===== src/rtl/sap_alu_pkg.sv =====
// sap_alu_pkg: shared types and constants for the SAP arithmetic unit.
// Holds the operation encoding, the control FSM states and the flag bit positions.
package sap_alu_pkg;

    // Operation codes presented on the op port; 6 and 7 are reserved.
    typedef enum logic [2:0] {
        OP_ADD = 3'd0,
        OP_SUB = 3'd1,
        OP_AND = 3'd2,
        OP_OR  = 3'd3,
        OP_XOR = 3'd4,
        OP_MUL = 3'd5
    } alu_op_e;

    // Control FSM: wait for start, execute, pulse done for one cycle.
    typedef enum logic [1:0] {
        IDLE = 2'd0,
        EXEC = 2'd1,
        DONE = 2'd2
    } state_e;

    // Bit positions inside the 4-bit flags word {ovf, neg, zero, carry}.
    localparam int FLG_C = 0;
    localparam int FLG_Z = 1;
    localparam int FLG_N = 2;
    localparam int FLG_V = 3;

endpackage


===== src/rtl/sap_alu_mul_seq.sv =====
// sap_alu_mul_seq: unsigned shift-and-add multiplier, one multiplier bit per step.
// Instantiated by sap_alu_unit only when SAP_ALU_MUL_EN is defined.
// load captures the operands; each step consumes one multiplier bit; done flags
// the final (WIDTH-th) step, and product is the 2*WIDTH value including that step.
module sap_alu_mul_seq #(
    parameter int WIDTH = 8
) (
    input  logic                 clk,
    input  logic                 clr_n,
    input  logic                 load,
    input  logic                 step,
    input  logic [WIDTH-1:0]     mcand,
    input  logic [WIDTH-1:0]     mplier,
    output logic [2*WIDTH-1:0]   product,
    output logic                 done
);

    localparam int CW = $clog2(WIDTH);

    logic [2*WIDTH-1:0] mcand_q, mcand_d;
    logic [2*WIDTH-1:0] prod_q, prod_d;
    logic [WIDTH-1:0]   mplier_q, mplier_d;
    logic [CW-1:0]      cnt_q, cnt_d;

    // Next-state of the multiplier: restart on load, otherwise shift-add on step.
    always_comb begin
        // NOTE: every variable gets a default first so no path leaves it unassigned (no latch).
        mcand_d  = mcand_q;
        mplier_d = mplier_q;
        prod_d   = prod_q;
        cnt_d    = cnt_q;
        product  = prod_q + (mplier_q[0] ? mcand_q : '0);
        if (load) begin
            mcand_d  = {{WIDTH{1'b0}}, mcand};
            mplier_d = mplier;
            prod_d   = '0;
            cnt_d    = '0;
        end else if (step) begin
            mcand_d  = mcand_q << 1;
            mplier_d = mplier_q >> 1;
            prod_d   = product;
            cnt_d    = cnt_q + 1'b1;
        end
    end

    assign done = step && (cnt_q == CW'(WIDTH - 1));

    // Multiplier state registers; cleared so an aborted multiply leaves nothing behind.
    always_ff @(posedge clk or negedge clr_n) begin
        if (!clr_n) begin
            mcand_q  <= '0;
            mplier_q <= '0;
            prod_q   <= '0;
            cnt_q    <= '0;
        end else begin
            // NOTE: sequential state uses <= so every flop samples pre-edge values.
            mcand_q  <= mcand_d;
            mplier_q <= mplier_d;
            prod_q   <= prod_d;
            cnt_q    <= cnt_d;
        end
    end

endmodule


===== src/rtl/sap_alu_unit.sv =====
// sap_alu_unit: SAP accumulator/B registers, multi-op ALU, registered result and flags.
// Operations run under a start/busy/done handshake; A, B, op and acc_wb are
// snapshotted at the start edge so bus loads during execution cannot disturb them.
// Build option: define SAP_ALU_MUL_EN to implement MUL (op 5) with the sequential
// multiplier; otherwise op 5 behaves like a reserved op.
module sap_alu_unit
    import sap_alu_pkg::*;
#(
    parameter int WIDTH = 8
) (
    input  logic             clk,
    input  logic             clr_n,
    input  logic [WIDTH-1:0] bus_in,
    input  logic             ld_a,
    input  logic             ld_b,
    input  logic [2:0]       op,
    input  logic             start,
    input  logic             acc_wb,
    input  logic             en_out,
    output logic [WIDTH-1:0] bus_out,
    output logic [WIDTH-1:0] a_out,
    output logic [WIDTH-1:0] b_out,
    output logic             busy,
    output logic             done,
    output logic [3:0]       flags
);

    localparam int MSB = WIDTH - 1;

    state_e           state_q, state_d;
    logic [WIDTH-1:0] a_q, a_d, b_q, b_d;
    logic [WIDTH-1:0] result_q, result_d;
    logic [3:0]       flags_q, flags_d;
    logic [WIDTH-1:0] snap_a_q, snap_a_d, snap_b_q, snap_b_d;
    logic [2:0]       snap_op_q, snap_op_d;
    logic             snap_wb_q, snap_wb_d;
    logic             busy_q, busy_d, done_q, done_d;

    logic             start_fire;
    logic             exec_last;
    logic             alu_upd;
    logic             is_sub;
    logic [WIDTH-1:0] b_eff;
    logic [WIDTH:0]   sum;
    logic [WIDTH-1:0] alu_res;
    logic [3:0]       alu_flags;

    assign start_fire = (state_q == IDLE) && start;

`ifdef SAP_ALU_MUL_EN
    logic [2*WIDTH-1:0] mul_product;
    logic               mul_done;

    sap_alu_mul_seq #(.WIDTH(WIDTH)) u_mul (
        .clk     (clk),
        .clr_n   (clr_n),
        .load    (start_fire),
        .step    ((state_q == EXEC) && (snap_op_q == OP_MUL)),
        .mcand   (a_q),
        .mplier  (b_q),
        .product (mul_product),
        .done    (mul_done)
    );
`endif

    // ALU on the snapshotted operands; reserved ops keep result and flags as they are.
    always_comb begin
        is_sub    = (snap_op_q == OP_SUB);
        b_eff     = is_sub ? ~snap_b_q : snap_b_q;
        sum       = {1'b0, snap_a_q} + {1'b0, b_eff} + {{WIDTH{1'b0}}, is_sub};
        alu_res   = result_q;
        alu_flags = flags_q;
        alu_upd   = 1'b1;
        exec_last = 1'b1;
        case (snap_op_q)
            OP_ADD, OP_SUB: begin
                alu_res          = sum[MSB:0];
                alu_flags        = '0;
                alu_flags[FLG_C] = sum[WIDTH];
                alu_flags[FLG_V] = (snap_a_q[MSB] == b_eff[MSB]) && (sum[MSB] != snap_a_q[MSB]);
            end
            OP_AND: begin
                alu_res   = snap_a_q & snap_b_q;
                alu_flags = '0;
            end
            OP_OR: begin
                alu_res   = snap_a_q | snap_b_q;
                alu_flags = '0;
            end
            OP_XOR: begin
                alu_res   = snap_a_q ^ snap_b_q;
                alu_flags = '0;
            end
`ifdef SAP_ALU_MUL_EN
            OP_MUL: begin
                alu_res          = mul_product[MSB:0];
                alu_flags        = '0;
                alu_flags[FLG_V] = |mul_product[2*WIDTH-1:WIDTH];
                exec_last        = mul_done;
            end
`endif
            default: alu_upd = 1'b0;
        endcase
        if (alu_upd) begin
            alu_flags[FLG_Z] = (alu_res == '0);
            alu_flags[FLG_N] = alu_res[MSB];
        end
    end

    // FSM next state, snapshot capture, result/flag update, write-back and bus loads.
    always_comb begin
        state_d   = state_q;
        a_d       = a_q;
        b_d       = b_q;
        result_d  = result_q;
        flags_d   = flags_q;
        snap_a_d  = snap_a_q;
        snap_b_d  = snap_b_q;
        snap_op_d = snap_op_q;
        snap_wb_d = snap_wb_q;
        case (state_q)
            IDLE: begin
                if (start_fire) begin
                    state_d   = EXEC;
                    snap_a_d  = a_q;
                    snap_b_d  = b_q;
                    snap_op_d = op;
                    snap_wb_d = acc_wb;
                end
            end
            EXEC: begin
                if (exec_last) begin
                    state_d  = DONE;
                    result_d = alu_res;
                    flags_d  = alu_flags;
                    if (snap_wb_q) a_d = alu_res;
                end
            end
            DONE:    state_d = IDLE;
            default: state_d = IDLE;
        endcase
        // A bus load takes priority over write-back on the same edge.
        if (ld_a) a_d = bus_in;
        if (ld_b) b_d = bus_in;
        busy_d = (state_d == EXEC);
        done_d = (state_d == DONE);
    end

    // All architectural state and registered handshake outputs.
    always_ff @(posedge clk or negedge clr_n) begin
        if (!clr_n) begin
            state_q   <= IDLE;
            a_q       <= '0;
            b_q       <= '0;
            result_q  <= '0;
            flags_q   <= '0;
            snap_a_q  <= '0;
            snap_b_q  <= '0;
            snap_op_q <= '0;
            snap_wb_q <= 1'b0;
            busy_q    <= 1'b0;
            done_q    <= 1'b0;
        end else begin
            state_q   <= state_d;
            a_q       <= a_d;
            b_q       <= b_d;
            result_q  <= result_d;
            flags_q   <= flags_d;
            snap_a_q  <= snap_a_d;
            snap_b_q  <= snap_b_d;
            snap_op_q <= snap_op_d;
            snap_wb_q <= snap_wb_d;
            busy_q    <= busy_d;
            done_q    <= done_d;
        end
    end

    assign bus_out = en_out ? result_q : '0;
    assign a_out   = a_q;
    assign b_out   = b_q;
    assign busy    = busy_q;
    assign done    = done_q;
    assign flags   = flags_q;

endmodule


===== config.mk =====
export PLATFORM = ihp-sg13g2
export DESIGN_NAME = sap_alu_unit
export DESIGN_NICKNAME = d
export VERILOG_FILES = /design/src/rtl/sap_alu_pkg.sv /design/src/rtl/sap_alu_mul_seq.sv /design/src/rtl/sap_alu_unit.sv
export SDC_FILE = /design/constraint.sdc
export NUM_CORES = 1
export LEC_CHECK = 0
export ABC_AREA = 0
export BUFFER_PORTS_ARGS = -buffer_cell sg13g2_buf_4
export CORE_AREA = 20 20 140 143
export CTS_CLUSTER_DIAMETER = 100
export CTS_CLUSTER_SIZE = 7
export DETAILED_ROUTE_END_ITERATION = 8
export DIE_AREA = 0 0 160 163
export PLACE_DENSITY = 0.71
export SYNTH_ARGS = -nofsm -noshare
export SYNTH_HDL_FRONTEND = slang
export SYNTH_HIERARCHICAL = 1
export SYNTH_SLANG_ARGS = --single-unit

===== constraint.sdc =====
create_clock -name clk -period 1.85 [get_ports clk]
set_input_delay 0.185 -clock clk [delete_from_list [all_inputs] [get_ports clk]]
set_output_delay 0.185 -clock clk [all_outputs]
set_load 0.02 [all_outputs]

# Yosys cells after proc, flatten, opt, wreduce, memory -nomap -nowiden
# Index checks and enable logic that the tools add are counted.
[totals]
register_bits = 52
input_bits = 18
out_inout_bits = 30
elab_cells = 54
[op_classes]
addsub = 2
eq_ne = 9
n_mux = 11
n_bitwise = 4
reduce_logical = 16
[op_table]
columns = ["op", "n"]
rows = [
  ["$mux 8", 5],
  ["$pmux 8 s4", 1],
  ["$add 8x8->9", 1],
  ["$add 9x1->9", 1],
  ["$and 8x8->8", 1],
  ["$logic_not 8->1", 1],
  ["$not 8->8", 1],
  ["$or 8x8->8", 1],
  ["$pmux 4 s2", 1],
  ["$reduce_and 2->1", 4],
  ["$xor 8x8->8", 1],
  ["$eq 3x2->1 const B", 2],
  ["$reduce_bool 2->1", 3],
  ["$reduce_or 5->1", 1],
  ["$eq 2x1->1 const B", 2],
  ["$mux 2", 2],
  ["$pmux 2 s2", 1],
  ["$eq 3x1->1 const B", 1],
  ["$eq 3x3->1 const B", 1],
  ["$logic_not 3->1", 1],
  ["$reduce_bool 3->1", 1],
  ["$reduce_or 3->1", 1],
  ["$eq 2x2->1 const B", 1],
  ["$logic_and 1x1->1", 2],
  ["other kinds (5)", 5],
]

# Depth between registers and ports, before layout
# Gate-level depths: netlist (run 1).
[depth]
depth_word = 8
mapped_depth = 10
depth_no_buf = 9

# Worst setup path after synthesis (run 1)
# No wires, ideal clock.
[synth_timing]
path_kind = "reg-to-reg"
from = "register snap_op_q[0]"
to = "register flags_q[1], in the netlist flags[1]"
setup_time_ps = 118
t_arrival_ps = 1608
required_time_ps = 1732
slack_ps = 124
stages_incl_launch_ff = 11
n_path_buf = 1
synth_period_minus_slack_ps = 1726
path_cell_list = "dfrbpq_1 -> nor2b_2 -> buf_8 -> a22oi_1 -> a221oi_1 -> or3_1 -> mux2_1 -> mux2_1 -> a221oi_1 -> and4_1 -> a21o_1"
[synth_via]
elab_chain_len = 7
word_cells_on_any_way = 17
classes_between = "2 x add/sub; 4 x eq/ne; 4 x mux; 7 x reduce/logical"
[synth_rtl]
columns = ["item", "line_no", "rtl"]
rows = [
  ["from (decl)", "sap_alu_unit.sv:35", "logic [2:0] snap_op_q, snap_op_d;"],
  ["from (signal assigned)", "sap_alu_unit.sv:171", "snap_op_q <= snap_op_d;"],
  ["$eq 3x1->1", "sap_alu_unit.sv:68, sap_alu_unit.sv:75", ""],
  ["$mux 8", "sap_alu_unit.sv:69", "b_eff = is_sub ? ~snap_b_q : snap_b_q;"],
  ["$add 8x8->9", "sap_alu_unit.sv:70", "sum = {1'b0, snap_a_q} + {1'b0, b_eff} + {{WIDTH{1'b0}}, is_sub};"],
  ["$add 9x1->9", "sap_alu_unit.sv:70", ""],
  ["$pmux 8 s4", "sap_alu_unit.sv:75", "case (snap_op_q)"],
  ["$logic_not 8->1", "sap_alu_unit.sv:105", "alu_flags[FLG_Z] = (alu_res == '0);"],
  ["$mux 2", "sap_alu_unit.sv:104", "if (alu_upd) begin"],
  ["to (signal assigned)", "sap_alu_unit.sv:168", "flags_q <= flags_d;"],
  ["to (decl)", "sap_alu_unit.sv:33", "logic [3:0] flags_q, flags_d;"],
]
# Several ways; a longest one is shown, not always the timed one.
# A chain may end at the register's enable or synchronous reset.

# Worst setup path after layout (run 1)
# Same ends and word-level chain as after synthesis.

==> parameters.txt, run 1 <==
Parameter                              Value

Status
  Outcome ... finished clean

Synth
  Library cell occupying the most area in the post-synthesis netlist ... sg13g2_dfrbpq_1
  Main area contributors after synthesis ... sg13g2_dfrbpq_1, sg13g2_mux2_1, sg13g2_o21ai_1
  Per-instance average area after synthesis ... 16.0 µm²
  Number of warnings issued by yosys ... 3
  Synth cell count leaders ... sg13g2_dfrbpq_1, sg13g2_o21ai_1, sg13g2_mux2_1, sg13g2_nand2_1, sg13g2_buf_1
  Cell variety after synth ... 29
  Most repeated cell in the gate-level netlist after synthesis ... sg13g2_dfrbpq_1
  Net count after synthesis ... 366
  Register bit total from synthesis ... 50
  Part of the Yosys area used for sequential elements ... 43.9%
  Gate count after technology mapping ... 348
  Synthesized area ... 5580 µm²
  Share of Yosys cell area claimed by the top area cell type ... 43.9%
  Flip-flop cell with the highest count after synthesis ... sg13g2_dfrbpq_1

Global routing
  Via count of the first global-routing pass ... 2905
  Largest net degree at the start of global routing ... 9
  GRT overflow ... 0
  Initial antenna violation count ... 0
  Global routing usage summed across all routing layers ... 6.41%
  Wire length of the first global-routing pass ... 19.2 mm

Critical path
  Crit Path Class ... reg2reg
  Arrival @ worst endpoint ... 1.97 ns
  CP max FO ... 7
  Kind of end point of the critical path ... flip-flop
  Required @ worst endpoint ... 1.97 ns
  Kind of start point of the critical path ... flip-flop

Placed design
  Number of buffers inserted by port buffering ... 47
  Instance count after placement with tap cells included ... 421
  Final estimated routing congestion in global placement ... 0.541
  Half-perimeter wire length after placement ... 9.66 mm

Floorplanning
  Initial core utilization ... 39.9%
  Row count ... 31
  Placeable core region ... 14000 µm²
  Top-level port count ... 48
  DIE WIDTH ... 160 µm
  Tapcell count ... 0
  Die extent in y ... 163 µm
  DIE AREA ... 26100 µm²

CTS
  Clk pin slew, worst setup/hold paths ... 0.06 ns
  Hold-fix buffers, CTS ... 0
  Buffer depth of the longest clock path ... 2
  CTS Root Cell ... sg13g2_buf_4
  TritonCTS clock tree ... done
  Clock latency on the worst-skew pair ... 0.24 ns
  Total clock sinks ... 50
  Clock H-tree levels ... 3
  Total CTS buffers ... 9

Layout
  Area added between synthesis and finish ... 20.6%
  Final antenna diode count ... 0
  Layout net count ... 462
  Share of final-layout standard cells stronger than drive strength 1 ... 17.0%
  Storage element area ... 2450 µm²
  FILL cells ... 826
  Area taken by multi-input logic gates ... 2910 µm²
  Final Non-Filler Cells ... 448

Timing
  Clock tree skew after final layout ... 0.0112 ns
  Highest attainable clock frequency ... 541 MHz
  Final hold violation count ... 0
  Setup repair after global routing missed its margin ... true
  Number of max-fanout violations in the final report ... 0
  Setup TNS ... 0 ns
  Final max-slew violation count ... 0
  Final critical path time including I/O delays and setup ... 1.85 ns
  Slew at the pin with the worst max-slew slack ... 0.322 ns
  Total setup violations reported at the end of the flow ... 0
  Tcrit/Tclk final ... 99.9%
  Relative slew slack ... 87.2%

Run
  Max-Cap Viols ... 0

Route
  WL Metal4 ... 774 µm
  DRC ... 0
  DR pass1 iterations ... 4
  Iteration-0 DRC Markers ... 242
  Final WL ... 12.2 mm
  Metal3 routed WL ... 5.39 mm
  DRT antenna net count ... 0
  Total number of vias ... 2900
  Routed vias/inst ... 6.47
  Metal2 Wirelength ... 6.01 mm
  Average routed wire per standard cell ... 27.2 µm

Power and ir drop
  Max VDD drop ... 0.00556 V
  Power density over the cells ... 666 nW/µm²
  Static leakage ... 493 nW

Hold path
  Type of the most critical hold path ... in2reg
power by group:
| part | internal, mW | switching, mW |
|---|---|---|
| clock network | 0.189 | 0.243 |
| registers | 1.85 | 0.213 |
| logic | 0.956 | 1.04 |
| total | 2.99 | 1.49 |
sequential cells by signal (all words and copies together) (netlist names):
register,flops
snap_wb_q,1
done,1
snap_b_q,8
snap_a_q,8
result_q,8
snap_op_q,3
b_out,8
flags,4
a_out,8
state_q,1
critical path, cell delays in order (launching register included):
cell and delay, ns:
sg13g2_dfrbpq_2 0.21, sg13g2_nor2b_2 0.18, sg13g2_buf_2 0.13, sg13g2_a221oi_1 0.07, sg13g2_a221oi_1 0.17, sg13g2_nor3_2 0.09, sg13g2_o21ai_1 0.16, sg13g2_buf_2 0.14
sg13g2_buf_2 0.08, sg13g2_xnor2_1 0.11, sg13g2_nand2b_1 0.10, sg13g2_and4_1 0.17, sg13g2_a21o_1 0.11
what timing repair did:
action | 4_1_cts | 5_1_grt
gates resized for setup | 0 | 13
pin swaps | 1 | 8
setup endpoints to repair | 1 | 13
setup buffers | 2 | 10
endpoints found under the hold margin | 0 | 0
per-stage QoR:
step | instance area [µm²] | setup WS (ns) | utilization [%] | hold WS [ns] | power [mW]
2_1_floorplan | 5580 | 0.124 | - | 0.270 | 3.30
3_3_place_gp | 6450 | 0.0348 | 46.0 | 0.281 | 3.89
3_5_place_dp | 6450 | 0.0253 | 46.0 | 0.281 | 3.94
4_1_cts | 6630 | 0.0215 | 47.3 | 0.0948 | 4.39
5_1_grt | 6740 | -0.0748 | 48.1 | 0.0867 | 4.74
6_report | 6740 | 0.00258 | 48.1 | 0.0980 | 4.49
cell usage in the layout, fill, tap and decap left out, types with 2 or more instances in the layout:
cell type        instances
sg13g2_nor4_1            2
sg13g2_nand3_1           8
sg13g2_nor2b_1           4
sg13g2_dfrbpq_2          2
sg13g2_a21oi_1          16
sg13g2_buf_1            48
sg13g2_nor3_2            2
sg13g2_or2_1             2
sg13g2_and2_1           19
sg13g2_a221oi_1          8
sg13g2_buf_2            10
sg13g2_nand2_1          37
sg13g2_mux2_1           37
sg13g2_and4_1            3
sg13g2_nor2_1           15
sg13g2_nor3_1            7
sg13g2_dfrbpq_1         48
sg13g2_xnor2_1          16
sg13g2_nand2b_1         10
sg13g2_o21ai_1          47
sg13g2_xor2_1            9
sg13g2_a22oi_1          11
sg13g2_and3_1            2
sg13g2_a21o_1            2
sg13g2_inv_1            18
sg13g2_buf_4            57
path summary, 6_finish.rpt:
| kind | start | endpoint | slack (ns) | cells after the start |
|---|---|---|---|---|
| min in group asynchronous | clr_n | snap_b_q[0] | 0.14 | 1 |
| setup reg to reg | snap_op_q[0] | flags[1] | 0.003 | 12 |
| setup / recovery | snap_op_q[0] | flags[1] | 0.003 | 12 |
| hold reg to reg | flags[3] | flags[3] | 0.29 | 2 |
| max in group asynchronous | clr_n | b_out[3] | 1.15 | 3 |
| hold / removal | op[1] | snap_op_q[1] | 0.1 | 3 |
cell families (layout without fill, tap and decap cells):
family	count (synthesis)	count (layout)	share of synthesized area [%]
simple gates	118	118	18.4
compound gates	84	84	14.9
flops	50	50	43.9
mux	37	37	12.0
buf+inv	34	134	4.29
xor+xnor	25	25	6.50
cell type report:
| cell class | instances | area share (%) |
|---|---|---|
| multi-input cells | 264 | 43.2 |
| repair buffers | 106 | 16.9 |
| flip-flops and latches | 50 | 36.4 |
| inverters | 13 | 1.08 |
| clock buffers | 9 | 1.94 |
| clock inverters | 6 | 0.485 |
per-layer routing:
layer / GRT usage [%] / part of all wire, %
Metal5: 0 / 0.041
Metal4: 0.353 / 6.4
Metal3: 10.1 / 44
Metal2: 16.0 / 49
Power figures use the tool's default switching activity.
==> run 2, diff against run 1 <==
- CTS_BUF_LIST: unset -> sg13g2_buf_2
- CTS_CLUSTER_DIAMETER: 100 -> unset
==> run 2 against run 1 <==
The run now ends with negative setup slack unresolved. Combinational power is essentially flat. Clock power shrank 21%. Highest routed layer is now Metal4. Via count stayed put. Flip-flop and latch count unchanged. Die area stayed put. Sequential power hardly changed. First-iteration DRC count is 15% higher. Wire length up 0.95%. Maximum frequency shrank 0.66%. Cell count is 0.45% higher. Sequential share of layout area increased by 0.15 points. Register-to-register slack hardly changed.
==> parameters.txt, run 2 (same netlist as run 1, synthesis figures left out) <==
Parameter                              Value

Power and ir drop
  Power density over the cells ... 656 nW/µm² (-1.6%)
  Total power consumption of the routed design ... 4.40 mW (-1.9%)
  Max VDD drop ... 0.00553 V (-0.47%)
  Static leakage ... 495 nW (+0.42%)

Layout
  Area taken by multi-input logic gates ... 2910 µm² (-0.12%)
  Storage element area ... 2450 µm² (about the same)
  Final antenna diode count ... 0 (unchanged)
  Commonest cells after routing, fill and taps aside ... sg13g2_buf_1, sg13g2_buf_4, sg13g2_o21ai_1, sg13g2_dfrbpq_1
  FILL cells ... 824 (-0.24%)
  Layout net count ... 464 (+0.43%)
  Most common cell after layout, fill and taps aside ... sg13g2_buf_1
  Share of final-layout standard cells stronger than drive strength 1 ... 16.9% (-0.075 points)
  Area added between synthesis and finish ... 20.2%

Critical path
  Required @ worst endpoint ... 1.97 ns (about the same)
  Crit path buffers/inverters ... 4 (+1)
  Reg-to-reg setup timing slack ... -0.01 ns (about the same)
  Ordered cell list for the critical path ... buf_1 > nor2_1 > a21oi_1 > a221oi_1 > buf_2 > or3_1 > buf_1 > and4_1 > nor4_1 > nor2b_1 > a221oi_1 > buf_2 > a221oi_1
  CP max FO ... 5 (-2)
  FF-to-FF Start ... snap_op_q[1]
  Top cell family by delay on the critical path ... simple AND/OR/NAND/NOR gates
  Logic depth of the worst register-to-register path ... 13 (+1)
  Arrival @ worst endpoint ... 1.98 ns (about the same)
  CP endpoint ... a_out[7]
  Path length in cells of the critical path ... 13 (+1)
  Slowest cell on crit path ... sg13g2_dfrbpq_2
  Endpoint of the most critical register-to-register path ... a_out[7]
  Dominant cell type by count on the critical path ... sg13g2_a221oi_1
  Crit Path Class ... reg2reg
  Kind of start point of the critical path ... flip-flop
  Worst setup startpoint ... snap_op_q[1]
  Maximum cell stage delay along the critical path ... 0.25 ns (+0.04 ns)
  Kind of end point of the critical path ... flip-flop

CTS
  Clock latency on the worst-skew pair ... 0.28 ns (+0.04 ns)
  Total clock sinks ... 50 (unchanged)
  TritonCTS clock tree ... done
  Clock H-tree levels ... 3 (unchanged)
  CTS Root Cell ... sg13g2_buf_2
  Buffer depth of the longest clock path ... 2 (unchanged)
  Clk pin slew, worst setup/hold paths ... 0.09 ns (+0.03 ns)
  Hold-fix buffers, CTS ... 0 (unchanged)
  Total CTS buffers ... 9 (unchanged)

Route
  Routed vias/inst ... 6.44 (-0.44%)
  Iteration-0 DRC Markers ... 278 (+15%)
  Average routed wire per standard cell ... 27.3 µm (+0.50%)
  DRT antenna net count ... 0 (unchanged)
  DRC ... 0 (unchanged)
  Total number of vias ... 2900 (unchanged)
  DR pass1 iterations ... 4 (unchanged)
  Final WL ... 12.3 mm (+0.95%)

Global routing
  Global routing usage summed across all routing layers ... 6.41% (about the same)
  Wire length of the first global-routing pass ... 19.2 mm (about the same)
  Largest net degree at the start of global routing ... 9 (unchanged)
  Initial antenna violation count ... 0 (unchanged)
  GRT overflow ... 0 (unchanged)
  Via count of the first global-routing pass ... 2910 (+0.17%)

Floorplanning
  Row count ... 31 (unchanged)
  Tapcell count ... 0 (unchanged)
  Initial core utilization ... 39.9% (unchanged)
  Top-level port count ... 48 (unchanged)
  DIE AREA ... 26100 µm² (unchanged)
  Placeable core region ... 14000 µm² (unchanged)
  DIE WIDTH ... 160 µm (unchanged)
  Die extent in y ... 163 µm (unchanged)

Timing
  Final critical path time including I/O delays and setup ... 1.86 ns (+0.0123 ns)
  Final max-slew violation count ... 0 (unchanged)
  Final hold violation count ... 0 (unchanged)
  Final setup margin ... -0.00975 ns (-0.0123 ns)
  Relative slew slack ... 88.0% (+0.82 points)
  Highest attainable clock frequency ... 538 MHz (-0.66%)
  Number of max-fanout violations in the final report ... 0 (unchanged)
  Total setup violations reported at the end of the flow ... 2 (+2)
  Setup repair after global routing missed its margin ... true
  Tcrit/Tclk final ... 101% (+0.67 points)
  Slew at the pin with the worst max-slew slack ... 0.301 ns (-0.0206 ns)
  Clock tree skew after final layout ... 0.0210 ns (+0.00986 ns)

Placed design
  Half-perimeter wire length after placement ... 9.66 mm (unchanged)
  Number of buffers inserted by port buffering ... 47 (unchanged)
  Final estimated routing congestion in global placement ... 0.541 (unchanged)
  Minimum setup slack after placement ... 0.0253 ns (unchanged)

Hold path
  Type of the most critical hold path ... in2reg

Status
  Outcome ... complete, but fails checks
  Failing checks ... negative setup slack

Run
  Max-Cap Viols ... 0 (unchanged)
run 2: worst register-to-register path: stages (launching register included):
cell             delay, ns
sg13g2_dfrbpq_2       0.25
sg13g2_buf_1          0.10
sg13g2_nor2_1         0.06
sg13g2_a21oi_1        0.11
sg13g2_a221oi_1       0.09
sg13g2_buf_2          0.11
sg13g2_or3_1          0.17
sg13g2_buf_1          0.09
sg13g2_and4_1         0.11
sg13g2_nor4_1         0.15
sg13g2_nor2b_1        0.13
sg13g2_a221oi_1       0.09
sg13g2_buf_2          0.12
sg13g2_a221oi_1       0.14
run 2: layout make-up:
class / count / share of cell area, %
Multi-Input combinational cell: 264 / 43.3
Clock inverter: 6 / 0.486
Clock buffer: 9 / 1.22
Timing Repair Buffer: 108 / 17.4
Inverter: 13 / 1.08
Sequential cell: 50 / 36.6
run 2: metrics by stage:
stage	instances	util, %	hold slack, ns	TNS [ns]	area, µm²
6_report	450	47.9	0.0571	-0.0139	6710
5_1_grt	450	47.9	0.0348	-0.487	6710
4_1_cts	438	47.0	0.0503	0	6580
3_5_place_dp	421	46.0	0.281	0	6450
3_3_place_gp	421	46.0	0.281	0	6450
2_1_floorplan	348	-	0.270	0	5580
run 2: worst min path at each step:
| stage | from | endpoint | slack [ns] | cells past startpoint |
|---|---|---|---|---|
| after floorplan | result_q[7] | result_q[7] | 0.27 | 2 |
| after global placement | flags[3] | flags[3] | 0.28 | 2 |
| after detailed placement | flags[2] | flags[2] | 0.28 | 2 |
| after CTS | op[1] | snap_op_q[1] | 0.05 | 3 |
| after global routing | op[1] | snap_op_q[1] | 0.03 | 3 |
| final | op[1] | snap_op_q[1] | 0.06 | 3 |
run 2: metal layers:
layer	vias to the layer above	global-route usage, %	routed length (µm)
Metal1	1448	-	-
Metal2	1328	16.0	6150
Metal3	124	10.0	5430
Metal4	0	0.424	717
Metal5	-	0	0
run 2: what timing repair did:
action                     CTS  global route
gates resized for setup      0            12
setup endpoints to repair    2            13
setup buffers                2            12
pin swaps                    1             8
run 2: power by group:
| part | total (mW) | switching, mW | internal, mW |
|---|---|---|---|
| logic | 2.01 | 1.04 | 0.965 |
| registers | 2.05 | 0.212 | 1.84 |
| clock network | 0.343 | 0.236 | 0.107 |
| total | 4.40 | 1.49 | 2.91 |
==> run 3, diff against run 2 <==
- CELL_PAD_IN_SITES_DETAIL_PLACEMENT: unset -> 2
- CELL_PAD_IN_SITES_GLOBAL_PLACEMENT: unset -> 2
- CORE_AREA: 20 20 140 143 -> 20 20 148 151
- DIE_AREA: 0 0 160 163 -> 0 0 168 171
- PLACE_DENSITY: 0.71 -> 0.87
==> run 3 against run 2 <==
The flow still finishes with violations (negative setup slack). Wire length increased by 22%. Register-to-register slack about the same. Die area increased by 10%. Flip-flop and latch count unchanged. Combinational power increased by 3%. Utilization decreased by 5.7 points. Sequential power about the same. Global-route usage increased by 0.61 points. Final area increased by 0.27%. Cell count increased by 0.44%. Critical path depth decreased by 1. Clock skew decreased by 0.00095 ns. Critical path type unchanged.
==> parameters.txt, run 3 (same netlist as run 1, synthesis figures left out) <==
Parameter                              Value

Critical path
  Endpoint of the most critical register-to-register path ... a_out[4]
  CP max FO ... 4 (-1)
  Logic depth of the worst register-to-register path ... 12 (-1)
  Slowest cell on crit path ... sg13g2_dfrbpq_2
  Kind of start point of the critical path ... flip-flop
  Required @ worst endpoint ... 2.01 ns (+0.04 ns)
  Arrival @ worst endpoint ... 2.03 ns (+0.05 ns)
  FF-to-FF Start ... snap_op_q[0]
  Maximum cell stage delay along the critical path ... 0.22 ns (-0.03 ns)
  Crit Path Class ... reg2reg
  Kind of end point of the critical path ... flip-flop
  Reg-to-reg setup timing slack ... -0.02 ns (about the same)
  Ordered cell list for the critical path ... buf_1 > nand2b_2 > o21ai_1 > a221oi_1 > nor3_2 > buf_1 > mux2_1 > mux2_1 > a221oi_1 > buf_1 > o21ai_1 > mux2_1

Timing
  Setup repair after global routing missed its margin ... true
  Number of max-fanout violations in the final report ... 0 (unchanged)
  Final critical path time including I/O delays and setup ... 1.87 ns (+0.0106 ns)
  Tcrit/Tclk final ... 101% (+0.57 points)
  Final setup margin ... -0.0203 ns (-0.0106 ns)
  Total setup violations reported at the end of the flow ... 2 (unchanged)
  Setup TNS ... -0.0240 ns (-0.0102 ns)
  Final hold violation count ... 0 (unchanged)
  Slew at the pin with the worst max-slew slack ... 0.561 ns (+0.260 ns)
  Highest attainable clock frequency ... 535 MHz (-0.57%)
  Final max-slew violation count ... 0 (unchanged)
  Relative slew slack ... 77.6% (-10 points)
  Clock tree skew after final layout ... 0.0201 ns (-0.000951 ns)
  Hold_ws ... 0.0608 ns (+0.00371 ns)

Power and ir drop
  Power density over the cells ... 670 nW/µm² (+2.2%)
  Static leakage ... 604 nW (+22%)
  Max VDD drop ... 0.00675 V (+22%)

Layout
  Layout net count ... 466 (+0.43%)
  Most common cell after layout, fill and taps aside ... sg13g2_buf_1
  Final antenna diode count ... 0 (unchanged)
  FILL cells ... 1060 (+29%)
  Storage element area ... 2460 µm² (about the same)
  Final Non-Filler Cells ... 452 (+0.44%)
  Share of final-layout standard cells stronger than drive strength 1 ... 16.8% (-0.075 points)
  Post-layout utilization of the core ... 42.3% (-5.7 points)
  Commonest cells after routing, fill and taps aside ... sg13g2_buf_1, sg13g2_buf_4, sg13g2_o21ai_1, sg13g2_dfrbpq_1
  Area added between synthesis and finish ... 20.6%
  Area taken by multi-input logic gates ... 2930 µm² (+0.87%)

Global routing
  Global Route Metal4 Usage ... 0.0162% (-0.41 points)
  Via count of the first global-routing pass ... 3142 (+8.0%)
  Most utilized layer in the global route result ... Metal2
  Global routing usage on Metal3 ... 9.70% (-0.34 points)
  GRT overflow ... 0 (unchanged)
  Initial antenna violation count ... 0 (unchanged)
  Wire length of the first global-routing pass ... 22.8 mm (+19%)
  Global routing Metal2 resource utilization ... 19.7% (+3.7 points)
  Global routing usage summed across all routing layers ... 7.02% (+0.61 points)
  Largest net degree at the start of global routing ... 9 (unchanged)

CTS
  TritonCTS clock tree ... done
  Clock H-tree levels ... 3 (unchanged)
  Total clock sinks ... 50 (unchanged)
  Clk pin slew, worst setup/hold paths ... 0.09 ns (about the same)
  CTS Root Cell ... sg13g2_buf_2
  Buffer depth of the longest clock path ... 2 (unchanged)
  Clock latency on the worst-skew pair ... 0.28 ns (about the same)
  Hold-fix buffers, CTS ... 0 (unchanged)
  Total CTS buffers ... 9 (unchanged)

Run
  Max-Cap Viols ... 0 (unchanged)

Route
  Metal3 routed WL ... 5.92 mm (+9.0%)
  DRT antenna net count ... 0 (unchanged)
  WL Metal4 ... 287 µm (-60%)
  Average routed wire per standard cell ... 33.2 µm (+22%)
  Iteration-0 DRC Markers ... 142 (-49%)
  Total number of vias ... 2968 (+2.3%)
  Routed vias/inst ... 6.57 (+1.9%)
  Metal2 Wirelength ... 8.80 mm (+43%)
  Final WL ... 15.0 mm (+22%)
  DR pass1 iterations ... 4 (unchanged)
  DRC ... 0 (unchanged)

Floorplanning
  Row count ... 33 (+6.5%)
  Placeable core region ... 15900 µm² (+14%)
  DIE WIDTH ... 168 µm (+5.0%)
  Tapcell count ... 0 (unchanged)
  Die extent in y ... 171 µm (+4.9%)
  Initial core utilization ... 35.1% (-4.8 points)
  DIE AREA ... 28700 µm² (+10%)
  Top-level port count ... 48 (unchanged)

Placed design
  Number of buffers inserted by port buffering ... 47 (unchanged)
  Instance count after placement with tap cells included ... 426 (+1.2%)
  Minimum setup slack after placement ... 0.0115 ns (-0.0138 ns)
  Half-perimeter wire length after placement ... 11.4 mm (+18%)
  Final estimated routing congestion in global placement ... 0.506 (-6.4%)

Status
  Failing checks ... negative setup slack
  Outcome ... complete, but fails checks

Hold path
  Hold Path End ... a_out[1]
  Beginning of the worst hold path ... bus_in[1]
  Type of the most critical hold path ... in2reg
  Hold Path Cell Cnt ... 3 (unchanged)
-- run 3: cell count changes in the layout (fill, tap and decap cells not counted), sizes merged --
| cell | delta |
|---|---|
| buf | +2 |
-- run 3: worst max-delay path by stage --
stage	from	end	slack, ns	depth (start not counted)
2_1_floorplan	snap_op_q[0]	flags[1]	0.12	10
4_1_cts	snap_op_q[2]	flags[1]	0.004	11
6_report	snap_op_q[0]	a_out[4]	-0.02	12
5_1_grt	snap_op_q[0]	flags[1]	-0.08	13
3_3_place_gp	snap_op_q[0]	flags[1]	0.11	9
3_5_place_dp	snap_op_q[0]	flags[1]	0.01	9
-- run 3: critical path, delay by kind of cell (launching register included) --
family / cells / cell delay (ns)
multiplexers: 3 / 0.42
AND/OR/NAND/NOR: 2 / 0.25
flip-flops: 1 / 0.22
buffers and inverters: 3 / 0.32
AO/OA/AOI/OAI: 4 / 0.54
-- run 3: area by class of cell --
class                           instances  area share [%]
Clock inverter                          6           0.485
Sequential cell                        50            36.5
Multi-Input combinational cell        264            43.6
Clock buffer                            9            1.21
Inverter                               13            1.08
Timing Repair Buffer                  110            17.2
-- run 3: power by group --
group / switching (mW) / total [mW] / internal, mW
sequential: 0.223 / 2.06 / 1.84
clock: 0.260 / 0.368 / 0.107
combinational: 1.12 / 2.08 / 0.963
total: 1.60 / 4.51 / 2.91
-- run 3: repair_timing --
action	4_1_cts	5_1_grt
endpoints found under the setup margin	5	9
gates resized for setup	0	15
pin swaps	2	9
setup buffers	2	9
-- run 3: per-layer routing --
| metal | part of all wire (%) | up-vias |
|---|---|---|
| Metal2 | 59 | 1470 |
| Metal5 | 0 | - |
| Metal4 | 1.9 | 0 |
| Metal1 | - | 1451 |
| Metal3 | 39 | 47 |
-- run 3: per-stage QoR --
| step | total power, mW | area [µm²] |
|---|---|---|
| after floorplan | 3.30 | 5580 |
| after CTS | 4.39 | 6610 |
| after detailed placement | 4.02 | 6480 |
| after global placement | 3.92 | 6480 |
| final | 4.51 | 6730 |
| after global routing | 4.77 | 6730 |
